File: config.mk
export PLATFORM = ihp-sg13g2
export DESIGN_NAME = mul_rs_flat
export DESIGN_NICKNAME = d
export VERILOG_FILES = /design/src/rtl/mul_rs_pkg.sv /design/src/rtl/mul_rs_if.sv /design/src/rtl/mul_rs_pick.sv /design/src/rtl/mul_rs.sv /design/src/flat_wrapper.sv
export SDC_FILE = /design/constraint.sdc
export NUM_CORES = 1
export LEC_CHECK = 0
export ABC_AREA = 1
export BUFFER_PORTS_ARGS = -buffer_cell sg13g2_buf_2
export CORE_UTILIZATION = 55
export CTS_BUF_LIST = sg13g2_buf_4 sg13g2_buf_8
export DETAILED_ROUTE_END_ITERATION = 6
export GPL_ROUTABILITY_DRIVEN = 0
export HOLD_SLACK_MARGIN = 0.05
export PLACE_DENSITY_LB_ADDON = 0.12
export SLEW_MARGIN = 20
export SYNTH_ARGS = -nofsm -noshare
export SYNTH_HDL_FRONTEND = slang
export SYNTH_SLANG_ARGS = --single-unit
File: constraint.sdc
create_clock -name clk -period 1.8 [get_ports clk]
set_clock_uncertainty 0.05 [all_clocks]
set_input_delay 0.27 -clock clk [delete_from_list [all_inputs] [get_ports clk]]
set_output_delay 0.27 -clock clk [all_outputs]
set_load 0.1 [all_outputs]
File: src/rtl/mul_rs_pkg.sv
// Shared types and constants for the multiply reservation station.
// Optional build macro: MUL_RS_OLDEST_FIRST_EN (oldest-ready dispatch order).
package mul_rs_pkg;

  localparam int XLEN       = 32;
  localparam int RS_TAG_W   = 4;
  localparam int FU_MUL_LAT = 7;

  // One reservation-station slot. exec marks the op that currently owns the multiplier.
  typedef struct packed {
    logic                busy;
    logic [RS_TAG_W-1:0] dest;
    logic                rj;
    logic                rk;
    logic [XLEN-1:0]     vj;
    logic [XLEN-1:0]     vk;
    logic [RS_TAG_W-1:0] qj;
    logic [RS_TAG_W-1:0] qk;
    logic                exec;
  } rs_entry_t;

  // Index width that stays legal for a single-entry station.
  function automatic int idx_width(input int n);
    return (n > 32'sd1) ? $clog2(n) : 32'sd1;
  endfunction

endpackage

File: src/rtl/mul_rs_if.sv
// Issue / CDB / multiplier / result-buffer bundle of the multiply reservation station.
// Optional build macro: MUL_RS_OLDEST_FIRST_EN (does not change this bundle).
interface mul_rs_if
  import mul_rs_pkg::*;
#(
  parameter int TAG_W = RS_TAG_W
) ();

  logic             issue_valid;
  logic             issue_ready;
  logic [TAG_W-1:0] issue_dest;
  logic             issue_rj;
  logic             issue_rk;
  logic [XLEN-1:0]  issue_vj;
  logic [XLEN-1:0]  issue_vk;
  logic [TAG_W-1:0] issue_qj;
  logic [TAG_W-1:0] issue_qk;

  logic             cdb_valid;
  logic [TAG_W-1:0] cdb_tag;
  logic [XLEN-1:0]  cdb_data;

  logic             fu_en;
  logic [XLEN-1:0]  fu_a;
  logic [XLEN-1:0]  fu_b;
  logic [XLEN-1:0]  fu_res;
  logic             fu_finish;

  logic             out_valid;
  logic [TAG_W-1:0] out_tag;
  logic [XLEN-1:0]  out_data;
  logic             out_grant;

  // Environment side: dispatcher, CDB, multiplier and arbiter.
  modport master (
    output issue_valid, issue_dest, issue_rj, issue_rk, issue_vj, issue_vk, issue_qj, issue_qk,
    output cdb_valid, cdb_tag, cdb_data,
    output fu_res, fu_finish, out_grant,
    input  issue_ready, fu_en, fu_a, fu_b, out_valid, out_tag, out_data
  );

  // Reservation-station side.
  modport slave (
    input  issue_valid, issue_dest, issue_rj, issue_rk, issue_vj, issue_vk, issue_qj, issue_qk,
    input  cdb_valid, cdb_tag, cdb_data,
    input  fu_res, fu_finish, out_grant,
    output issue_ready, fu_en, fu_a, fu_b, out_valid, out_tag, out_data
  );

endinterface

File: src/rtl/mul_rs_pick.sv
// Ready-entry selector: one-hot grant plus binary index of the winning entry.
// Optional build macro: MUL_RS_OLDEST_FIRST_EN selects the smallest age rank
// (oldest op) instead of the lowest index.
module mul_rs_pick
  import mul_rs_pkg::*;
#(
  parameter  int DEPTH = 2,
  localparam int IDX_W = idx_width(DEPTH)
) (
  input  logic [DEPTH-1:0]            ready_i,
`ifdef MUL_RS_OLDEST_FIRST_EN
  input  logic [DEPTH-1:0][IDX_W-1:0] age_i,
`endif
  output logic [DEPTH-1:0]            grant_o,
  output logic [IDX_W-1:0]            idx_o,
  output logic                        any_o
);

  logic [DEPTH-1:0] take_s;
`ifdef MUL_RS_OLDEST_FIRST_EN
  logic [IDX_W-1:0] best_age_s;
`endif

  // Scan entries and keep the current winner; ranks are unique so no tie-break is needed
  always_comb begin
    take_s = '0;
    idx_o  = '0;
    any_o  = 1'b0;
`ifdef MUL_RS_OLDEST_FIRST_EN
    best_age_s = '0;
    for (int i = 0; i < DEPTH; i++) begin
      take_s[i]  = ready_i[i] & (~any_o | (age_i[i] < best_age_s));
      idx_o      = take_s[i] ? IDX_W'(i) : idx_o;
      best_age_s = take_s[i] ? age_i[i] : best_age_s;
      any_o      = any_o | ready_i[i];
    end
`else
    for (int i = 0; i < DEPTH; i++) begin
      take_s[i] = ready_i[i] & ~any_o;
      idx_o     = take_s[i] ? IDX_W'(i) : idx_o;
      any_o     = any_o | ready_i[i];
    end
`endif
  end

  // Expand the winning index to a one-hot grant
  always_comb begin
    grant_o = '0;
    for (int i = 0; i < DEPTH; i++) begin
      grant_o[i] = any_o & (idx_o == IDX_W'(i));
    end
  end

endmodule

File: src/rtl/mul_rs.sv
// Multiply reservation station: buffers issued MUL ops, wakes operands from the
// CDB, feeds one op at a time to the multiplier and holds its product until the
// CDB arbiter grants it. After reset a drain window ignores late finish pulses
// from a multiplier that was not reset.
// Optional build macro: MUL_RS_OLDEST_FIRST_EN (dispatch oldest ready op).
module mul_rs
  import mul_rs_pkg::*;
#(
  parameter int DEPTH  = 2,
  parameter int TAG_W  = RS_TAG_W,
  parameter int FU_LAT = FU_MUL_LAT
) (
  input  logic     clk,
  input  logic     rst,
  mul_rs_if.slave  bus
);

  localparam int IDX_W = idx_width(DEPTH);
  localparam int DRN_W = idx_width(FU_LAT + 1);

  rs_entry_t        ent_q [DEPTH];
  rs_entry_t        ent_d [DEPTH];
  rs_entry_t        new_ent_s;
  logic             fu_busy_q, fu_busy_d;
  logic [IDX_W-1:0] exec_idx_q, exec_idx_d;
  logic [DRN_W-1:0] drain_q, drain_d;
  logic             fu_en_q, fu_en_d;
  logic [XLEN-1:0]  fu_a_q, fu_a_d;
  logic [XLEN-1:0]  fu_b_q, fu_b_d;
  logic             out_valid_q, out_valid_d;
  logic [TAG_W-1:0] out_tag_q, out_tag_d;
  logic [XLEN-1:0]  out_data_q, out_data_d;

  logic [DEPTH-1:0] ready_s;
  logic [DEPTH-1:0] pick_grant_s;
  logic [IDX_W-1:0] pick_idx_s;
  logic             pick_any_s;
  logic [IDX_W-1:0] alloc_idx_s;
  logic             alloc_any_s;
  logic             issue_ready_s;
  logic             issue_fire_s;
  logic             drain_zero_s;
  logic             dispatch_s;
  logic             complete_s;

`ifdef MUL_RS_OLDEST_FIRST_EN
  logic [DEPTH-1:0][IDX_W-1:0] age_q, age_d;
  logic [IDX_W:0]              busy_cnt_s;
  logic [IDX_W-1:0]            freed_rank_s;
`endif

  function automatic logic tag_hit(input logic v, input logic [TAG_W-1:0] q,
                                   input logic [TAG_W-1:0] t);
    return v & (q == t);
  endfunction

  // Lowest free slot for allocation and per-entry dispatch readiness, from registered state
  always_comb begin
    alloc_idx_s = '0;
    alloc_any_s = 1'b0;
    ready_s     = '0;
    for (int i = 0; i < DEPTH; i++) begin
      alloc_idx_s = (~ent_q[i].busy & ~alloc_any_s) ? IDX_W'(i) : alloc_idx_s;
      alloc_any_s = alloc_any_s | ~ent_q[i].busy;
      ready_s[i]  = ent_q[i].busy & ent_q[i].rj & ent_q[i].rk & ~ent_q[i].exec;
    end
  end

  mul_rs_pick #(.DEPTH(DEPTH)) u_pick (
    .ready_i (ready_s),
`ifdef MUL_RS_OLDEST_FIRST_EN
    .age_i   (age_q),
`endif
    .grant_o (pick_grant_s),
    .idx_o   (pick_idx_s),
    .any_o   (pick_any_s)
  );

  assign issue_ready_s   = ~rst & alloc_any_s;
  assign issue_fire_s    = bus.issue_valid & issue_ready_s;
  assign drain_zero_s    = (drain_q == '0);
  assign dispatch_s      = drain_zero_s & ~fu_busy_q & ~out_valid_q & pick_any_s;
  assign complete_s      = bus.fu_finish & fu_busy_q & drain_zero_s;
  assign bus.issue_ready = issue_ready_s;
  assign bus.fu_en       = fu_en_q;
  assign bus.fu_a        = fu_a_q;
  assign bus.fu_b        = fu_b_q;
  assign bus.out_valid   = out_valid_q;
  assign bus.out_tag     = out_tag_q;
  assign bus.out_data    = out_data_q;

  // Incoming op, forwarding a same-cycle CDB broadcast so the operand is not lost
  always_comb begin
    new_ent_s      = '0;
    new_ent_s.busy = 1'b1;
    new_ent_s.dest = bus.issue_dest;
    new_ent_s.qj   = bus.issue_qj;
    new_ent_s.qk   = bus.issue_qk;
    if (!bus.issue_rj && tag_hit(bus.cdb_valid, bus.issue_qj, bus.cdb_tag)) begin
      new_ent_s.rj = 1'b1;
      new_ent_s.vj = bus.cdb_data;
    end else begin
      new_ent_s.rj = bus.issue_rj;
      new_ent_s.vj = bus.issue_vj;
    end
    if (!bus.issue_rk && tag_hit(bus.cdb_valid, bus.issue_qk, bus.cdb_tag)) begin
      new_ent_s.rk = 1'b1;
      new_ent_s.vk = bus.cdb_data;
    end else begin
      new_ent_s.rk = bus.issue_rk;
      new_ent_s.vk = bus.issue_vk;
    end
  end

  // Entry next-state: issue write, CDB snoop, dispatch mark and completion release
  always_comb begin
    for (int i = 0; i < DEPTH; i++) begin
      ent_d[i] = ent_q[i];
      if (issue_fire_s && (alloc_idx_s == IDX_W'(i))) begin
        ent_d[i] = new_ent_s;
      end else begin
        if (ent_q[i].busy && !ent_q[i].rj && tag_hit(bus.cdb_valid, ent_q[i].qj, bus.cdb_tag)) begin
          ent_d[i].rj = 1'b1;
          ent_d[i].vj = bus.cdb_data;
        end else begin
          ent_d[i].rj = ent_q[i].rj;
        end
        if (ent_q[i].busy && !ent_q[i].rk && tag_hit(bus.cdb_valid, ent_q[i].qk, bus.cdb_tag)) begin
          ent_d[i].rk = 1'b1;
          ent_d[i].vk = bus.cdb_data;
        end else begin
          ent_d[i].rk = ent_q[i].rk;
        end
        if (complete_s && (exec_idx_q == IDX_W'(i))) begin
          ent_d[i].busy = 1'b0;
          ent_d[i].exec = 1'b0;
        end else if (dispatch_s && pick_grant_s[i]) begin
          ent_d[i].exec = 1'b1;
        end else begin
          ent_d[i].exec = ent_q[i].exec;
        end
      end
    end
  end

`ifdef MUL_RS_OLDEST_FIRST_EN
  // Age ranks: 0 is the oldest resident op; a release closes the gap above it
  always_comb begin
    busy_cnt_s   = '0;
    freed_rank_s = age_q[exec_idx_q];
    for (int i = 0; i < DEPTH; i++) begin
      busy_cnt_s = busy_cnt_s + {{IDX_W{1'b0}}, ent_q[i].busy};
    end
    for (int i = 0; i < DEPTH; i++) begin
      if (issue_fire_s && (alloc_idx_s == IDX_W'(i))) begin
        age_d[i] = IDX_W'(busy_cnt_s - {{IDX_W{1'b0}}, complete_s});
      end else if (complete_s && ent_q[i].busy && (age_q[i] > freed_rank_s)) begin
        age_d[i] = age_q[i] - IDX_W'(1);
      end else begin
        age_d[i] = age_q[i];
      end
    end
  end
`endif

  // Drain countdown, multiplier handoff and result buffer next-state
  always_comb begin
    drain_d     = drain_zero_s ? drain_q : (drain_q - DRN_W'(1));
    fu_en_d     = dispatch_s;
    fu_a_d      = fu_a_q;
    fu_b_d      = fu_b_q;
    fu_busy_d   = fu_busy_q;
    exec_idx_d  = exec_idx_q;
    out_valid_d = out_valid_q;
    out_tag_d   = out_tag_q;
    out_data_d  = out_data_q;
    if (dispatch_s) begin
      fu_a_d     = ent_q[pick_idx_s].vj;
      fu_b_d     = ent_q[pick_idx_s].vk;
      fu_busy_d  = 1'b1;
      exec_idx_d = pick_idx_s;
    end else if (complete_s) begin
      fu_busy_d = 1'b0;
    end else begin
      fu_busy_d = fu_busy_q;
    end
    if (complete_s) begin
      out_valid_d = 1'b1;
      out_tag_d   = ent_q[exec_idx_q].dest;
      out_data_d  = bus.fu_res;
    end else if (out_valid_q && bus.out_grant) begin
      out_valid_d = 1'b0;
    end else begin
      out_valid_d = out_valid_q;
    end
  end

  // State registers with synchronous reset; drain reloads to cover a late finish
  always_ff @(posedge clk) begin
    if (rst) begin
      for (int i = 0; i < DEPTH; i++) begin
        ent_q[i] <= '0;
      end
      fu_busy_q   <= 1'b0;
      exec_idx_q  <= '0;
      drain_q     <= DRN_W'(FU_LAT);
      fu_en_q     <= 1'b0;
      fu_a_q      <= '0;
      fu_b_q      <= '0;
      out_valid_q <= 1'b0;
      out_tag_q   <= '0;
      out_data_q  <= '0;
`ifdef MUL_RS_OLDEST_FIRST_EN
      age_q       <= '0;
`endif
    end else begin
      for (int i = 0; i < DEPTH; i++) begin
        ent_q[i] <= ent_d[i];
      end
      fu_busy_q   <= fu_busy_d;
      exec_idx_q  <= exec_idx_d;
      drain_q     <= drain_d;
      fu_en_q     <= fu_en_d;
      fu_a_q      <= fu_a_d;
      fu_b_q      <= fu_b_d;
      out_valid_q <= out_valid_d;
      out_tag_q   <= out_tag_d;
      out_data_q  <= out_data_d;
`ifdef MUL_RS_OLDEST_FIRST_EN
      age_q       <= age_d;
`endif
    end
  end

endmodule

File: src/flat_wrapper.sv
// flat-port wrapper written by rule: the top's interface ports become plain ports
module mul_rs_flat import mul_rs_pkg::*;
#(
  parameter int DEPTH  = 2,
  parameter int TAG_W  = RS_TAG_W,
  parameter int FU_LAT = FU_MUL_LAT
)
  (clk, rst, bus_issue_valid, bus_issue_dest, bus_issue_rj, bus_issue_rk, bus_issue_vj, bus_issue_vk, bus_issue_qj, bus_issue_qk, bus_cdb_valid, bus_cdb_tag, bus_cdb_data, bus_fu_res, bus_fu_finish, bus_out_grant, bus_issue_ready, bus_fu_en, bus_fu_a, bus_fu_b, bus_out_valid, bus_out_tag, bus_out_data);
  mul_rs_if #(.TAG_W(TAG_W)) bus_i ();
  input  logic clk;
  input  logic rst;
  input wire logic [$bits(bus_i.issue_valid)-1:0] bus_issue_valid;
  input wire logic [$bits(bus_i.issue_dest)-1:0] bus_issue_dest;
  input wire logic [$bits(bus_i.issue_rj)-1:0] bus_issue_rj;
  input wire logic [$bits(bus_i.issue_rk)-1:0] bus_issue_rk;
  input wire logic [$bits(bus_i.issue_vj)-1:0] bus_issue_vj;
  input wire logic [$bits(bus_i.issue_vk)-1:0] bus_issue_vk;
  input wire logic [$bits(bus_i.issue_qj)-1:0] bus_issue_qj;
  input wire logic [$bits(bus_i.issue_qk)-1:0] bus_issue_qk;
  input wire logic [$bits(bus_i.cdb_valid)-1:0] bus_cdb_valid;
  input wire logic [$bits(bus_i.cdb_tag)-1:0] bus_cdb_tag;
  input wire logic [$bits(bus_i.cdb_data)-1:0] bus_cdb_data;
  input wire logic [$bits(bus_i.fu_res)-1:0] bus_fu_res;
  input wire logic [$bits(bus_i.fu_finish)-1:0] bus_fu_finish;
  input wire logic [$bits(bus_i.out_grant)-1:0] bus_out_grant;
  output wire logic [$bits(bus_i.issue_ready)-1:0] bus_issue_ready;
  output wire logic [$bits(bus_i.fu_en)-1:0] bus_fu_en;
  output wire logic [$bits(bus_i.fu_a)-1:0] bus_fu_a;
  output wire logic [$bits(bus_i.fu_b)-1:0] bus_fu_b;
  output wire logic [$bits(bus_i.out_valid)-1:0] bus_out_valid;
  output wire logic [$bits(bus_i.out_tag)-1:0] bus_out_tag;
  output wire logic [$bits(bus_i.out_data)-1:0] bus_out_data;
  assign bus_i.issue_valid = bus_issue_valid;
  assign bus_i.issue_dest = bus_issue_dest;
  assign bus_i.issue_rj = bus_issue_rj;
  assign bus_i.issue_rk = bus_issue_rk;
  assign bus_i.issue_vj = bus_issue_vj;
  assign bus_i.issue_vk = bus_issue_vk;
  assign bus_i.issue_qj = bus_issue_qj;
  assign bus_i.issue_qk = bus_issue_qk;
  assign bus_i.cdb_valid = bus_cdb_valid;
  assign bus_i.cdb_tag = bus_cdb_tag;
  assign bus_i.cdb_data = bus_cdb_data;
  assign bus_i.fu_res = bus_fu_res;
  assign bus_i.fu_finish = bus_fu_finish;
  assign bus_i.out_grant = bus_out_grant;
  assign bus_issue_ready = bus_i.issue_ready;
  assign bus_fu_en = bus_i.fu_en;
  assign bus_fu_a = bus_i.fu_a;
  assign bus_fu_b = bus_i.fu_b;
  assign bus_out_valid = bus_i.out_valid;
  assign bus_out_tag = bus_i.out_tag;
  assign bus_out_data = bus_i.out_data;
  mul_rs #(.DEPTH(DEPTH), .TAG_W(TAG_W), .FU_LAT(FU_LAT)) u_core (.clk(clk), .rst(rst), .bus(bus_i));
endmodule
File: ihp-sg13g2_excerpts/config.mk
# Excerpt of ihp-sg13g2/config.mk
# A value set with ?= is a default, which the design's own settings replace.
export DONT_USE_CELLS += \
sg13g2_lgcp_1 \
sg13g2_sighold \
sg13g2_slgcp_1 \
sg13g2_dfrbp_2
export MIN_ROUTING_LAYER    ?= Metal2
export MAX_ROUTING_LAYER    ?= Metal5
File: ihp-sg13g2_excerpts/tech.lef
# Excerpt of ihp-sg13g2/lef/sg13g2_tech.lef
LAYER Metal1
  TYPE ROUTING ;
  DIRECTION HORIZONTAL ;
  PITCH 0.42 ;
  WIDTH 0.16 ;
END Metal1
LAYER Metal2
  TYPE ROUTING ;
  DIRECTION VERTICAL ;
  PITCH 0.48 ;
  WIDTH 0.20 ;
END Metal2
LAYER Metal3
  TYPE ROUTING ;
  DIRECTION HORIZONTAL ;
  PITCH 0.42 ;
  WIDTH 0.20 ;
END Metal3
LAYER Metal4
  TYPE ROUTING ;
  DIRECTION VERTICAL ;
  PITCH 0.48 ;
  WIDTH 0.20 ;
END Metal4
LAYER Metal5
  TYPE ROUTING ;
  DIRECTION HORIZONTAL ;
  PITCH 0.42 ;
  WIDTH 0.20 ;
END Metal5
# Excerpt of ihp-sg13g2/lef/sg13g2_stdcell.lef
SITE CoreSite
  CLASS CORE ;
  SIZE 0.48 BY 3.78 ;
END CoreSite
File: ihp-sg13g2_excerpts/setRC.tcl
# Excerpt of ihp-sg13g2/setRC.tcl
# kohm/um and pF/um, for estimates until the routed wires are extracted.
set_layer_rc -layer Metal2 -resistance 2.53519E-03 -capacitance 1.69121E-04
set_layer_rc -layer Metal3 -resistance 1.54329E-03 -capacitance 1.82832E-04
set_layer_rc -layer Metal4 -resistance 6.31424E-04 -capacitance 1.66454E-04
set_layer_rc -layer Metal5 -resistance 6.84051E-04 -capacitance 8.57431E-05
set_wire_rc -signal -resistance 2.07259E-03 -capacitance 1.73072E-04
set_wire_rc -clock -resistance 2.48603E-03 -capacitance 1.44812E-04
File: ihp-sg13g2_excerpts/cells.lib
/* Parts of the Liberty data used for synthesis and timing (excerpt, values as in the source). It
   holds, for a selection of cell families, the type with the most total area after synthesis. Some
   cells of the worst setup path after synthesis are included. Delay tables are given for some arcs
   of that path, cut to the rows and columns near its slews and loads. Of an arc's conditions, only
   those that set its delay on the path are kept. The other tables are samples, cut to their first
   index points. Everything else is left out. */
/* ihp-sg13g2/lib/sg13g2_stdcell_typ_1p20V_25C.lib */
library (sg13g2_stdcell_typ_1p20V_25C) {
  delay_model : table_lookup;
  capacitive_load_unit (1,pf);
  leakage_power_unit : "1pW";
  time_unit : "1ns";
  voltage_unit : "1V";
  input_threshold_pct_fall : 50;
  input_threshold_pct_rise : 50;
  nom_temperature : 25;
  nom_voltage : 1.2;
  output_threshold_pct_fall : 50;
  output_threshold_pct_rise : 50;
  slew_lower_threshold_pct_fall : 20;
  slew_lower_threshold_pct_rise : 20;
  slew_upper_threshold_pct_fall : 80;
  slew_upper_threshold_pct_rise : 80;
  operating_conditions (sg13g2_stdcell_typ_1p20V_25C) {
    process : 1;
    temperature : 25;
    voltage : 1.2;
  }
  lu_table_template (TIMING_DELAY_7x7ds1) {
    variable_1 : input_net_transition;
    variable_2 : total_output_net_capacitance;
  }
  power_lut_template (passive_POWER_7x1ds1) {
    variable_1 : input_transition_time;
  }
  cell (sg13g2_a21oi_1) {
    area : 9.072;
    cell_leakage_power : 114.477;
    pin (Y) {
      direction : "output";
      function : "!((A1*A2)+B1)";
      timing () {
        related_pin : "A2";
        timing_sense : negative_unate;
        timing_type : combinational;
        cell_rise (TIMING_DELAY_7x7ds1) {
          index_1 ("0.0186, 0.0966");
          index_2 ("0.001, 0.0234");
          values ( \
            "0.0549455, 0.186451", \
            "0.0831245, 0.219637" \
          );
        }
      }
      timing () {
        related_pin : "B1";
        timing_sense : negative_unate;
        timing_type : combinational;
        when : "(A1 * !A2)";
        cell_rise (TIMING_DELAY_7x7ds1) {
          index_1 ("0.0186, 0.0966");
          index_2 ("0.0648, 0.108");
          values ( \
            "0.41776, 0.667508", \
            "0.453705, 0.703854" \
          );
        }
      }
    }
    pin (A1) {
      direction : "input";
      capacitance : 0.00301392;
    }
    pin (A2) {
      direction : "input";
      capacitance : 0.00304949;
    }
    pin (B1) {
      direction : "input";
      capacitance : 0.00287829;
    }
  }
  cell (sg13g2_buf_8) {
    area : 23.5872;
    pin (X) {
      direction : "output";
      function : "A";
      timing () {
        related_pin : "A";
        timing_sense : positive_unate;
        timing_type : combinational;
        cell_rise (TIMING_DELAY_7x7ds1) {
          index_1 ("0.0186, 0.0966");
          index_2 ("0.001, 0.1872, 0.312");
          values ( \
            "0.0558704, 0.128711, 0.172578", \
            "0.0936785, 0.167695, 0.211413" \
          );
        }
      }
    }
    pin (A) {
      direction : "input";
      capacitance : 0.00856578;
    }
  }
  cell (sg13g2_dfrbpq_1) {
    area : 48.9888;
    cell_leakage_power : 510.516;
    pin (Q) {
      direction : "output";
      function : "IQ";
    }
    pin (CLK) {
      direction : "input";
      capacitance : 0.00276968;
      internal_power () {
        rise_power (passive_POWER_7x1ds1) {
          index_1 ("0.0186, 0.0966, 0.174");
          values ( \
            "0.0110468, 0.0106605, 0.0106869" \
          );
        }
      }
    }
    pin (D) {
      direction : "input";
      capacitance : 0.00141962;
    }
    pin (RESET_B) {
      direction : "input";
      capacitance : 0.00508666;
    }
    ff (IQ,IQN) {
      clear : "RESET_B'";
      clocked_on : "CLK";
      next_state : "D";
    }
  }
  cell (sg13g2_inv_1) {
    area : 5.4432;
    cell_leakage_power : 63.0032;
    pin (Y) {
      direction : "output";
      function : "!(A)";
    }
    pin (A) {
      direction : "input";
      capacitance : 0.00286745;
    }
  }
  cell (sg13g2_nand3_1) {
    area : 9.072;
    cell_leakage_power : 87.1848;
    pin (Y) {
      direction : "output";
      function : "!(A*B*C)";
      timing () {
        related_pin : "C";
        timing_sense : negative_unate;
        timing_type : combinational;
        cell_fall (TIMING_DELAY_7x7ds1) {
          index_1 ("0.0186, 0.0966");
          index_2 ("0.001, 0.0234");
          values ( \
            "0.0571511, 0.192513", \
            "0.0828929, 0.223763" \
          );
        }
      }
    }
    pin (A) {
      direction : "input";
      capacitance : 0.00287977;
    }
    pin (B) {
      direction : "input";
      capacitance : 0.00300949;
    }
    pin (C) {
      direction : "input";
      capacitance : 0.00297917;
    }
  }
  cell (sg13g2_nor2b_2) {
    area : 12.7008;
    pin (Y) {
      direction : "output";
      function : "!(A+!B_N)";
      timing () {
        related_pin : "A";
        timing_sense : negative_unate;
        timing_type : combinational;
        cell_rise (TIMING_DELAY_7x7ds1) {
          index_1 ("0.0966, 0.174");
          index_2 ("0.001, 0.0468, 0.078");
          values ( \
            "0.0513053, 0.202243, 0.292557", \
            "0.0617032, 0.235822, 0.327424" \
          );
        }
      }
    }
    pin (A) {
      direction : "input";
      capacitance : 0.00567165;
    }
    pin (B_N) {
      direction : "input";
      capacitance : 0.00268047;
    }
  }
  cell (sg13g2_nor3_1) {
    area : 9.072;
    cell_leakage_power : 95.0841;
    pin (Y) {
      direction : "output";
      function : "!(A+B+C)";
    }
    pin (A) {
      direction : "input";
      capacitance : 0.00301098;
    }
    pin (B) {
      direction : "input";
      capacitance : 0.00302226;
    }
    pin (C) {
      direction : "input";
      capacitance : 0.00289876;
    }
  }
}
# [Yosys cells after proc, flatten, opt, wreduce, memory -nomap -nowiden]
# Memories as Yosys holds them, arrays and structs flattened. A register that Yosys moved wholly into a read port is not among the register bits.
# Cells that the tools add are included.
[word_totals] n_memories=1 in_bits=152 ram_bits=160 ff_bits=39
[op_classes] mux=39 addsub=1 reduce_logical=26 n_eq_ne=6 bitwise_logic=38
[mem_list] memory="u_core.ent_q" words=2 width=80 rd=4 rd_clocked_by_memory_dff=2 write_ports=2 line="mul_rs.sv:21" source="rs_entry_t ent_q [DEPTH];"
[op_table] op="two-way mux 32 bit" count=6
[op_table] op="two-way mux 80 bit" count=2
[op_table] op="two-way mux 66 bit" count=2
[op_table] op="two-way mux 1 bit" count=25
[op_table] op="equality test 4 bit" count=6
[op_table] op="bitwise AND 1 bit" count=23
[op_table] op="logical AND 1 bit" count=17
[op_table] op="two-way mux 8 bit" count=2
[op_table] op="NOT 1 bit" count=11
[op_table] op="two-way mux 4 bit" count=2
[op_table] op="logical NOT 1 bit" count=6
[op_table] op="OR 1 bit" count=4
[op_table] op="nonzero test 2 bit" count=2
[op_table] op="logical NOT 3 bit" count=1
[op_table] op="subtractor 3 x 1 -> 3 bit, second input constant" count=1

# [Longest topological paths before layout]
# An unclocked memory read counts as a cell.
[logic_depth] depth_word=14 mapped_depth=12 ltp_nobuf=9

# [Cells and area by module]
# A second synthesis with hierarchy kept.
[unflattened] hier_cells=2057 hier_area_um2=28908.7
[modules_own_cells] module="mul_rs" seq_area_each_um2=13080.0 n_inst=1 cells_each=2051 area_per_inst_um2=28854.3
[modules_own_cells] module="mul_rs_pick" seq_area_each_um2=0.0 n_inst=1 cells_each=6 area_per_inst_um2=54.4

# [Least setup slack after synthesis]
# Ideal clock, no wire load.
[synth_path] path_type="input to register" startpoint="input rst" endpoint="memory u_core.ent_q[0][39] (netlist name)" required_time_ns=1.624 arrival_ns=1.698 stages=9 setup_ns=0.126 path_slack_ns=-0.075 path_cell_list="buf_4 -> a21oi_1 -> nand2_1 -> nor2b_2 -> buf_8 -> buf_8 -> buf_2 -> nand3_1 -> a21oi_1"
[synth_lines] item="from (decl)" line="flat_wrapper.sv:11" source="input logic rst;"
[synth_lines] item="to (decl)" line="mul_rs.sv:21"

# [The excerpt's cells in the synthesized netlist]
[synth_cell_usage] lib_cell="dfrbpq_1" count=267 area_um2=13080.0
[synth_cell_usage] lib_cell="a21oi_1" count=334 area_um2=3030.0
[synth_cell_usage] lib_cell="nand3_1" count=199 area_um2=1805.3
[synth_cell_usage] lib_cell="nor3_1" count=142 area_um2=1288.2
[synth_cell_usage] lib_cell="inv_1" count=221 area_um2=1202.9
[synth_cell_usage] lib_cell="buf_8" count=18 area_um2=424.6
[synth_cell_usage] lib_cell="nor2b_2" count=2 area_um2=25.4
[synth_cell_usage] lib_cell="types not in the excerpt (20)" count=770 area_um2=6796.6
[synth_cell_usage] lib_cell="all cells" count=1953 area_um2=27653.2

# [Slew, load and delay along the worst setup path after synthesis]
# Ideal clock, no wire load.
[synth_path_start] path_type="input to register" input_arrival_ns=0.2700
[synth_path_arcs] lib_cell="buf_4" pins="A -> X" edges="fall -> fall" input_slew_ns=0.0000 fanout=6 load_cap_pF=0.0173 cell_delay_ns=0.0648
[synth_path_arcs] lib_cell="a21oi_1" pins="B1 -> Y" edges="fall -> rise" input_slew_ns=0.0277 fanout=2 load_cap_pF=0.1029 cell_delay_ns=0.6424
[synth_path_arcs] lib_cell="nand2_1" pins="A -> Y" edges="rise -> fall" input_slew_ns=0.8604 fanout=1 load_cap_pF=0.0055 cell_delay_ns=0.1731
[synth_path_arcs] lib_cell="nor2b_2" pins="A -> Y" edges="fall -> rise" input_slew_ns=0.1520 fanout=2 load_cap_pF=0.0114 cell_delay_ns=0.0967
[synth_path_arcs] lib_cell="buf_8" pins="A -> X" edges="rise -> rise" input_slew_ns=0.0851 fanout=10 load_cap_pF=0.0351 cell_delay_ns=0.1016
[synth_path_arcs] lib_cell="buf_8" pins="A -> X" edges="rise -> rise" input_slew_ns=0.0336 fanout=10 load_cap_pF=0.0328 cell_delay_ns=0.0756
[synth_path_arcs] lib_cell="buf_2" pins="A -> X" edges="rise -> rise" input_slew_ns=0.0304 fanout=10 load_cap_pF=0.0348 cell_delay_ns=0.1137
[synth_path_arcs] lib_cell="nand3_1" pins="C -> Y" edges="rise -> fall" input_slew_ns=0.0810 fanout=1 load_cap_pF=0.0030 cell_delay_ns=0.0902
[synth_path_arcs] lib_cell="a21oi_1" pins="A2 -> Y" edges="fall -> rise" input_slew_ns=0.0538 fanout=1 load_cap_pF=0.0014 cell_delay_ns=0.0701
[synth_capture] arrival_ns=1.6983 required_time_ns=1.6238 path_slack_ns=-0.0745

==> results.py <==
metrics = {
    "setup_path": {
        "slowest_delay_ps": 320,
        "regToRegSetupSlack_ps": 230,
        "cp_num_cells": 6,
        "end_kind": "register",
        "required_ps": 1910,
        "crit_type": "reg2reg",
        "worstReg2RegEnd": "u_core.ent_q[1][22]$_SDFFE_PP0P_",
        "path_common_cell": "buf_1",
        "crit_chain": "nand4_1 > inv_4 > buf_1 > buf_1 > nand3_1 > a21oi_1",
        "worstPathMaxFanout": 8,
        "reg2reg_from": "u_core.ent_q[0][79]$_SDFF_PP0_",
        "reg2reg_depth": 6,
        "worst_setup_path_start_kind": "register",
        "cp_top_family": "buffers and inverters",
        "worstPathArrival_ps": 1680,
        "cp_slowest_cell": "nand4_1",
        "crit_start": "u_core.ent_q[0][79]$_SDFF_PP0_",
        "critical_path_buf_inv_count": 3,
    },
    "global_route": {
        "grt_use_metal3": 0.206,
        "antenna_found_initial": 0,
        "grt_max_degree": 9,
        "grt_busiest_layer": "Metal2",
        "metal2_usage": 0.312,
        "grt_pass1_wl_mm": 102,
        "grtUsagemetal4": 0.00185,
        "grt_usage": 0.127,
        "grt_pass1_vias": 14915,
        "overflow": 0,
    },
    "die": {
        "dieArea_um2": 67200,
        "die_height_um": 259,
        "die_width_um": 259,
        "initial_core_util": 0.564,
        "rows": 58,
        "core-area_um2": 49000,
        "taps": 0,
        "io_pins": 255,
    },
    "drt": {
        "drt_iter0_drc": 1111,
        "antenna_left": 0,
        "post_drt_via_cell_ratio": 5.68,
        "drt_drc_violations_left": 0,
        "drt_wl_total_mm": 66.5,
        "num_vias": 15047,
        "routedWlPerCell_um": 25.1,
        "first_pass_iters": 5,
    },
    "timing": {
        "fin_crit_sh": 0.874,
        "finalSetupTns_ps": 0,
        "hold_viol": 0,
        "slew_violations": 0,
        "period_minus_slack_ps": 1570,
        "setup_violations": 0,
        "max_freq_mhz": 636,
        "holdWs_ps": 92.0,
        "maxSlewHeadroom": 0.882,
        "drv_fanout": 0,
        "worst_slew_pin_slew_ps": 297,
        "rsz0062_at_grt": "false",
    },
    "flow_run": {
        "drv_cap": 0,
    },
    "placement": {
        "postPlaceCellArea_um2": 32400,
        "io_buffers": 254,
        "dp_hpwl_mm": 53.8,
    },
    "cts": {
        "cts.clk_slew.worst_paths_ps": 30,
        "post_cts_resized": 0,
        "cts_buffers": 43,
        "hold_buffers": 0,
        "cts_root_buffer": "buf_8",
        "cts_tree": "built",
        "cts_setup_buffers": 0,
        "cts_buffer_depth": 3,
        "clock_sinks": 267,
        "clock_latency_ps": 290,
        "htreeDepth": 3,
    },
    "layout": {
        "fillers": 2576,
        "fin_area_um2": 33600,
        "final_util": 0.685,
        "drive_gt1_frac": 0.152,
        "seq_area_um2": 13100,
        "nets": 2795,
        "synthToLayoutAreaGrowth_pct": 21.4,
        "multi_input_area_um2": 11500,
        "num_antenna_cells": 0,
    },
    "pwr": {
        "powerDensity_nw_per_um2": 386,
        "peakVddDrop_v": 0.00957,
        "p_sw_uw": 2310,
        "p_clk_frac": 0.276,
        "internal-power_uw": 10600,
        "p_leak_uw": 1.10,
        "sw_frac_of_total": 0.178,
        "p_comb_frac": 0.082,
        "power_frac_seq": 0.642,
    },
    "yosys": {
        "ys_warn_count": 1,
        "synth_top_area_share": 0.473,
        "ys_seq_area_frac": 0.473,
        "ys_types": 27,
        "synth_area_leaders": "dfrbpq_1 47%, a21oi_1 11%, nand3_1 6.5%, nor3_1 4.7%, inv_1 4.4%",
        "yosys-top-cells-count": "334 x a21oi_1, 267 x dfrbpq_1, 221 x inv_1, 199 x nand3_1, 156 x nand2_1",
        "synth_seq_cells": 267,
        "syn_area_um2": 27700,
        "synth.largest_area_cell": "dfrbpq_1",
        "yosysMostFrequentCell": "a21oi_1",
        "synth_cells": 1953,
        "synth-main-ff-cell": "dfrbpq_1",
        "syn_avg_cell_area_um2": 14.2,
    },
    "hold_path": {
        "min_path_type": "in2reg",
        "whs_endpoint": "u_core.bus.out_valid$_SDFFE_PP0P_",
        "min_from": "rst",
        "hold_depth": 2,
    },
    "run_status": {
        "run_status": "finished clean",
    },
}
==> state kept, by name, indices dropped and copies added (netlist names) <==
name / cells
u_core.bus.out_data: 32
u_core.bus.out_valid: 1
u_core.ent_q: 160
u_core.exec_idx_q: 1
u_core.bus.fu_a: 32
u_core.drain_q: 3
u_core.bus.out_tag: 4
u_core.fu_busy_q: 1
u_core.bus.fu_b: 32
u_core.bus.fu_en: 1
==> routing by layer <==
layer,up-vias,wire length [µm]
Metal5,-,34
Metal4,8,3070
Metal3,498,30100
Metal2,6789,33300
Metal1,7752,-
==> through the flow <==
step / total power [µW] / setup WS (ps) / std cells
floorplan: 9060 / 275 / 2219
global placement: 9400 / 162 / 2593
detailed placement: 9430 / 105 / 2598
CTS: 13000 / 148 / 2648
global route: 13300 / 46.4 / 2648
finish: 13000 / 227 / 2648
==> cells by family (layout without fill, tap and decap cells) <==
family                 Yosys count  after routing  share of synthesized area
AND/OR/NAND/NOR                796            796                      0.243
AO/OA/AOI/OAI                  484            484                      0.163
buffers and inverters          387            816                      0.111
flip-flops                     267            267                      0.473
XOR/XNOR                        18             18                    0.00945
other                            1            267                   0.000262
==> cells in the final DEF (no fill, tap or decap), types with 34 or more instances in the layout <==
| cell type | netlist | final |
|---|---|---|
| nor2b_1 | 96 | 96 |
| buf_8 | 18 | 54 |
| buf_2 | 65 | 288 |
| nor3_1 | 142 | 142 |
| nand3_1 | 199 | 199 |
| nand2b_1 | 35 | 34 |
| o21ai_1 | 127 | 127 |
| dfrbpq_1 | 267 | 267 |
| inv_1 | 221 | 221 |
| nor2_1 | 144 | 144 |
| buf_1 | 45 | 236 |
| tiehi | 1 | 267 |
| a21oi_1 | 334 | 333 |
| nand2_1 | 156 | 156 |
==> power groups by stage <==
| stage | clock (µW) | sequential, µW | combinational (µW) |
|---|---|---|---|
| after floorplan | 0 | 8380 | 680 |
| after global placement | 0 | 8390 | 1010 |
| after detailed placement | 0 | 8400 | 1030 |
| after CTS | 3600 | 8310 | 1040 |
| after global routing | 3830 | 8320 | 1180 |
| final | 3580 | 8310 | 1060 |
==> cell type report <==
cell class,count,share of cell area
Tie cell,267,0.0577
Clock buffer,49,0.0344
Sequential cell,267,0.390
Timing Repair Buffer,540,0.138
Inverter,226,0.0372
Multi-Input combinational cell,1298,0.343
Clock inverter,1,0.000324
==> how the worst max path moves through the flow <==
stage,end
2_1_floorplan,u_core.ent_q[0][39]$_SDFFE_PP0P_
3_3_place_gp,u_core.ent_q[1][52]$_SDFFE_PP0P_
3_5_place_dp,u_core.ent_q[1][22]$_SDFFE_PP0P_
4_1_cts,u_core.bus.out_data[1]$_SDFFE_PP0P_
5_1_grt,u_core.bus.out_data[8]$_SDFFE_PP0P_
6_report,u_core.ent_q[1][22]$_SDFFE_PP0P_
Power figures use the tool's default switching activity.
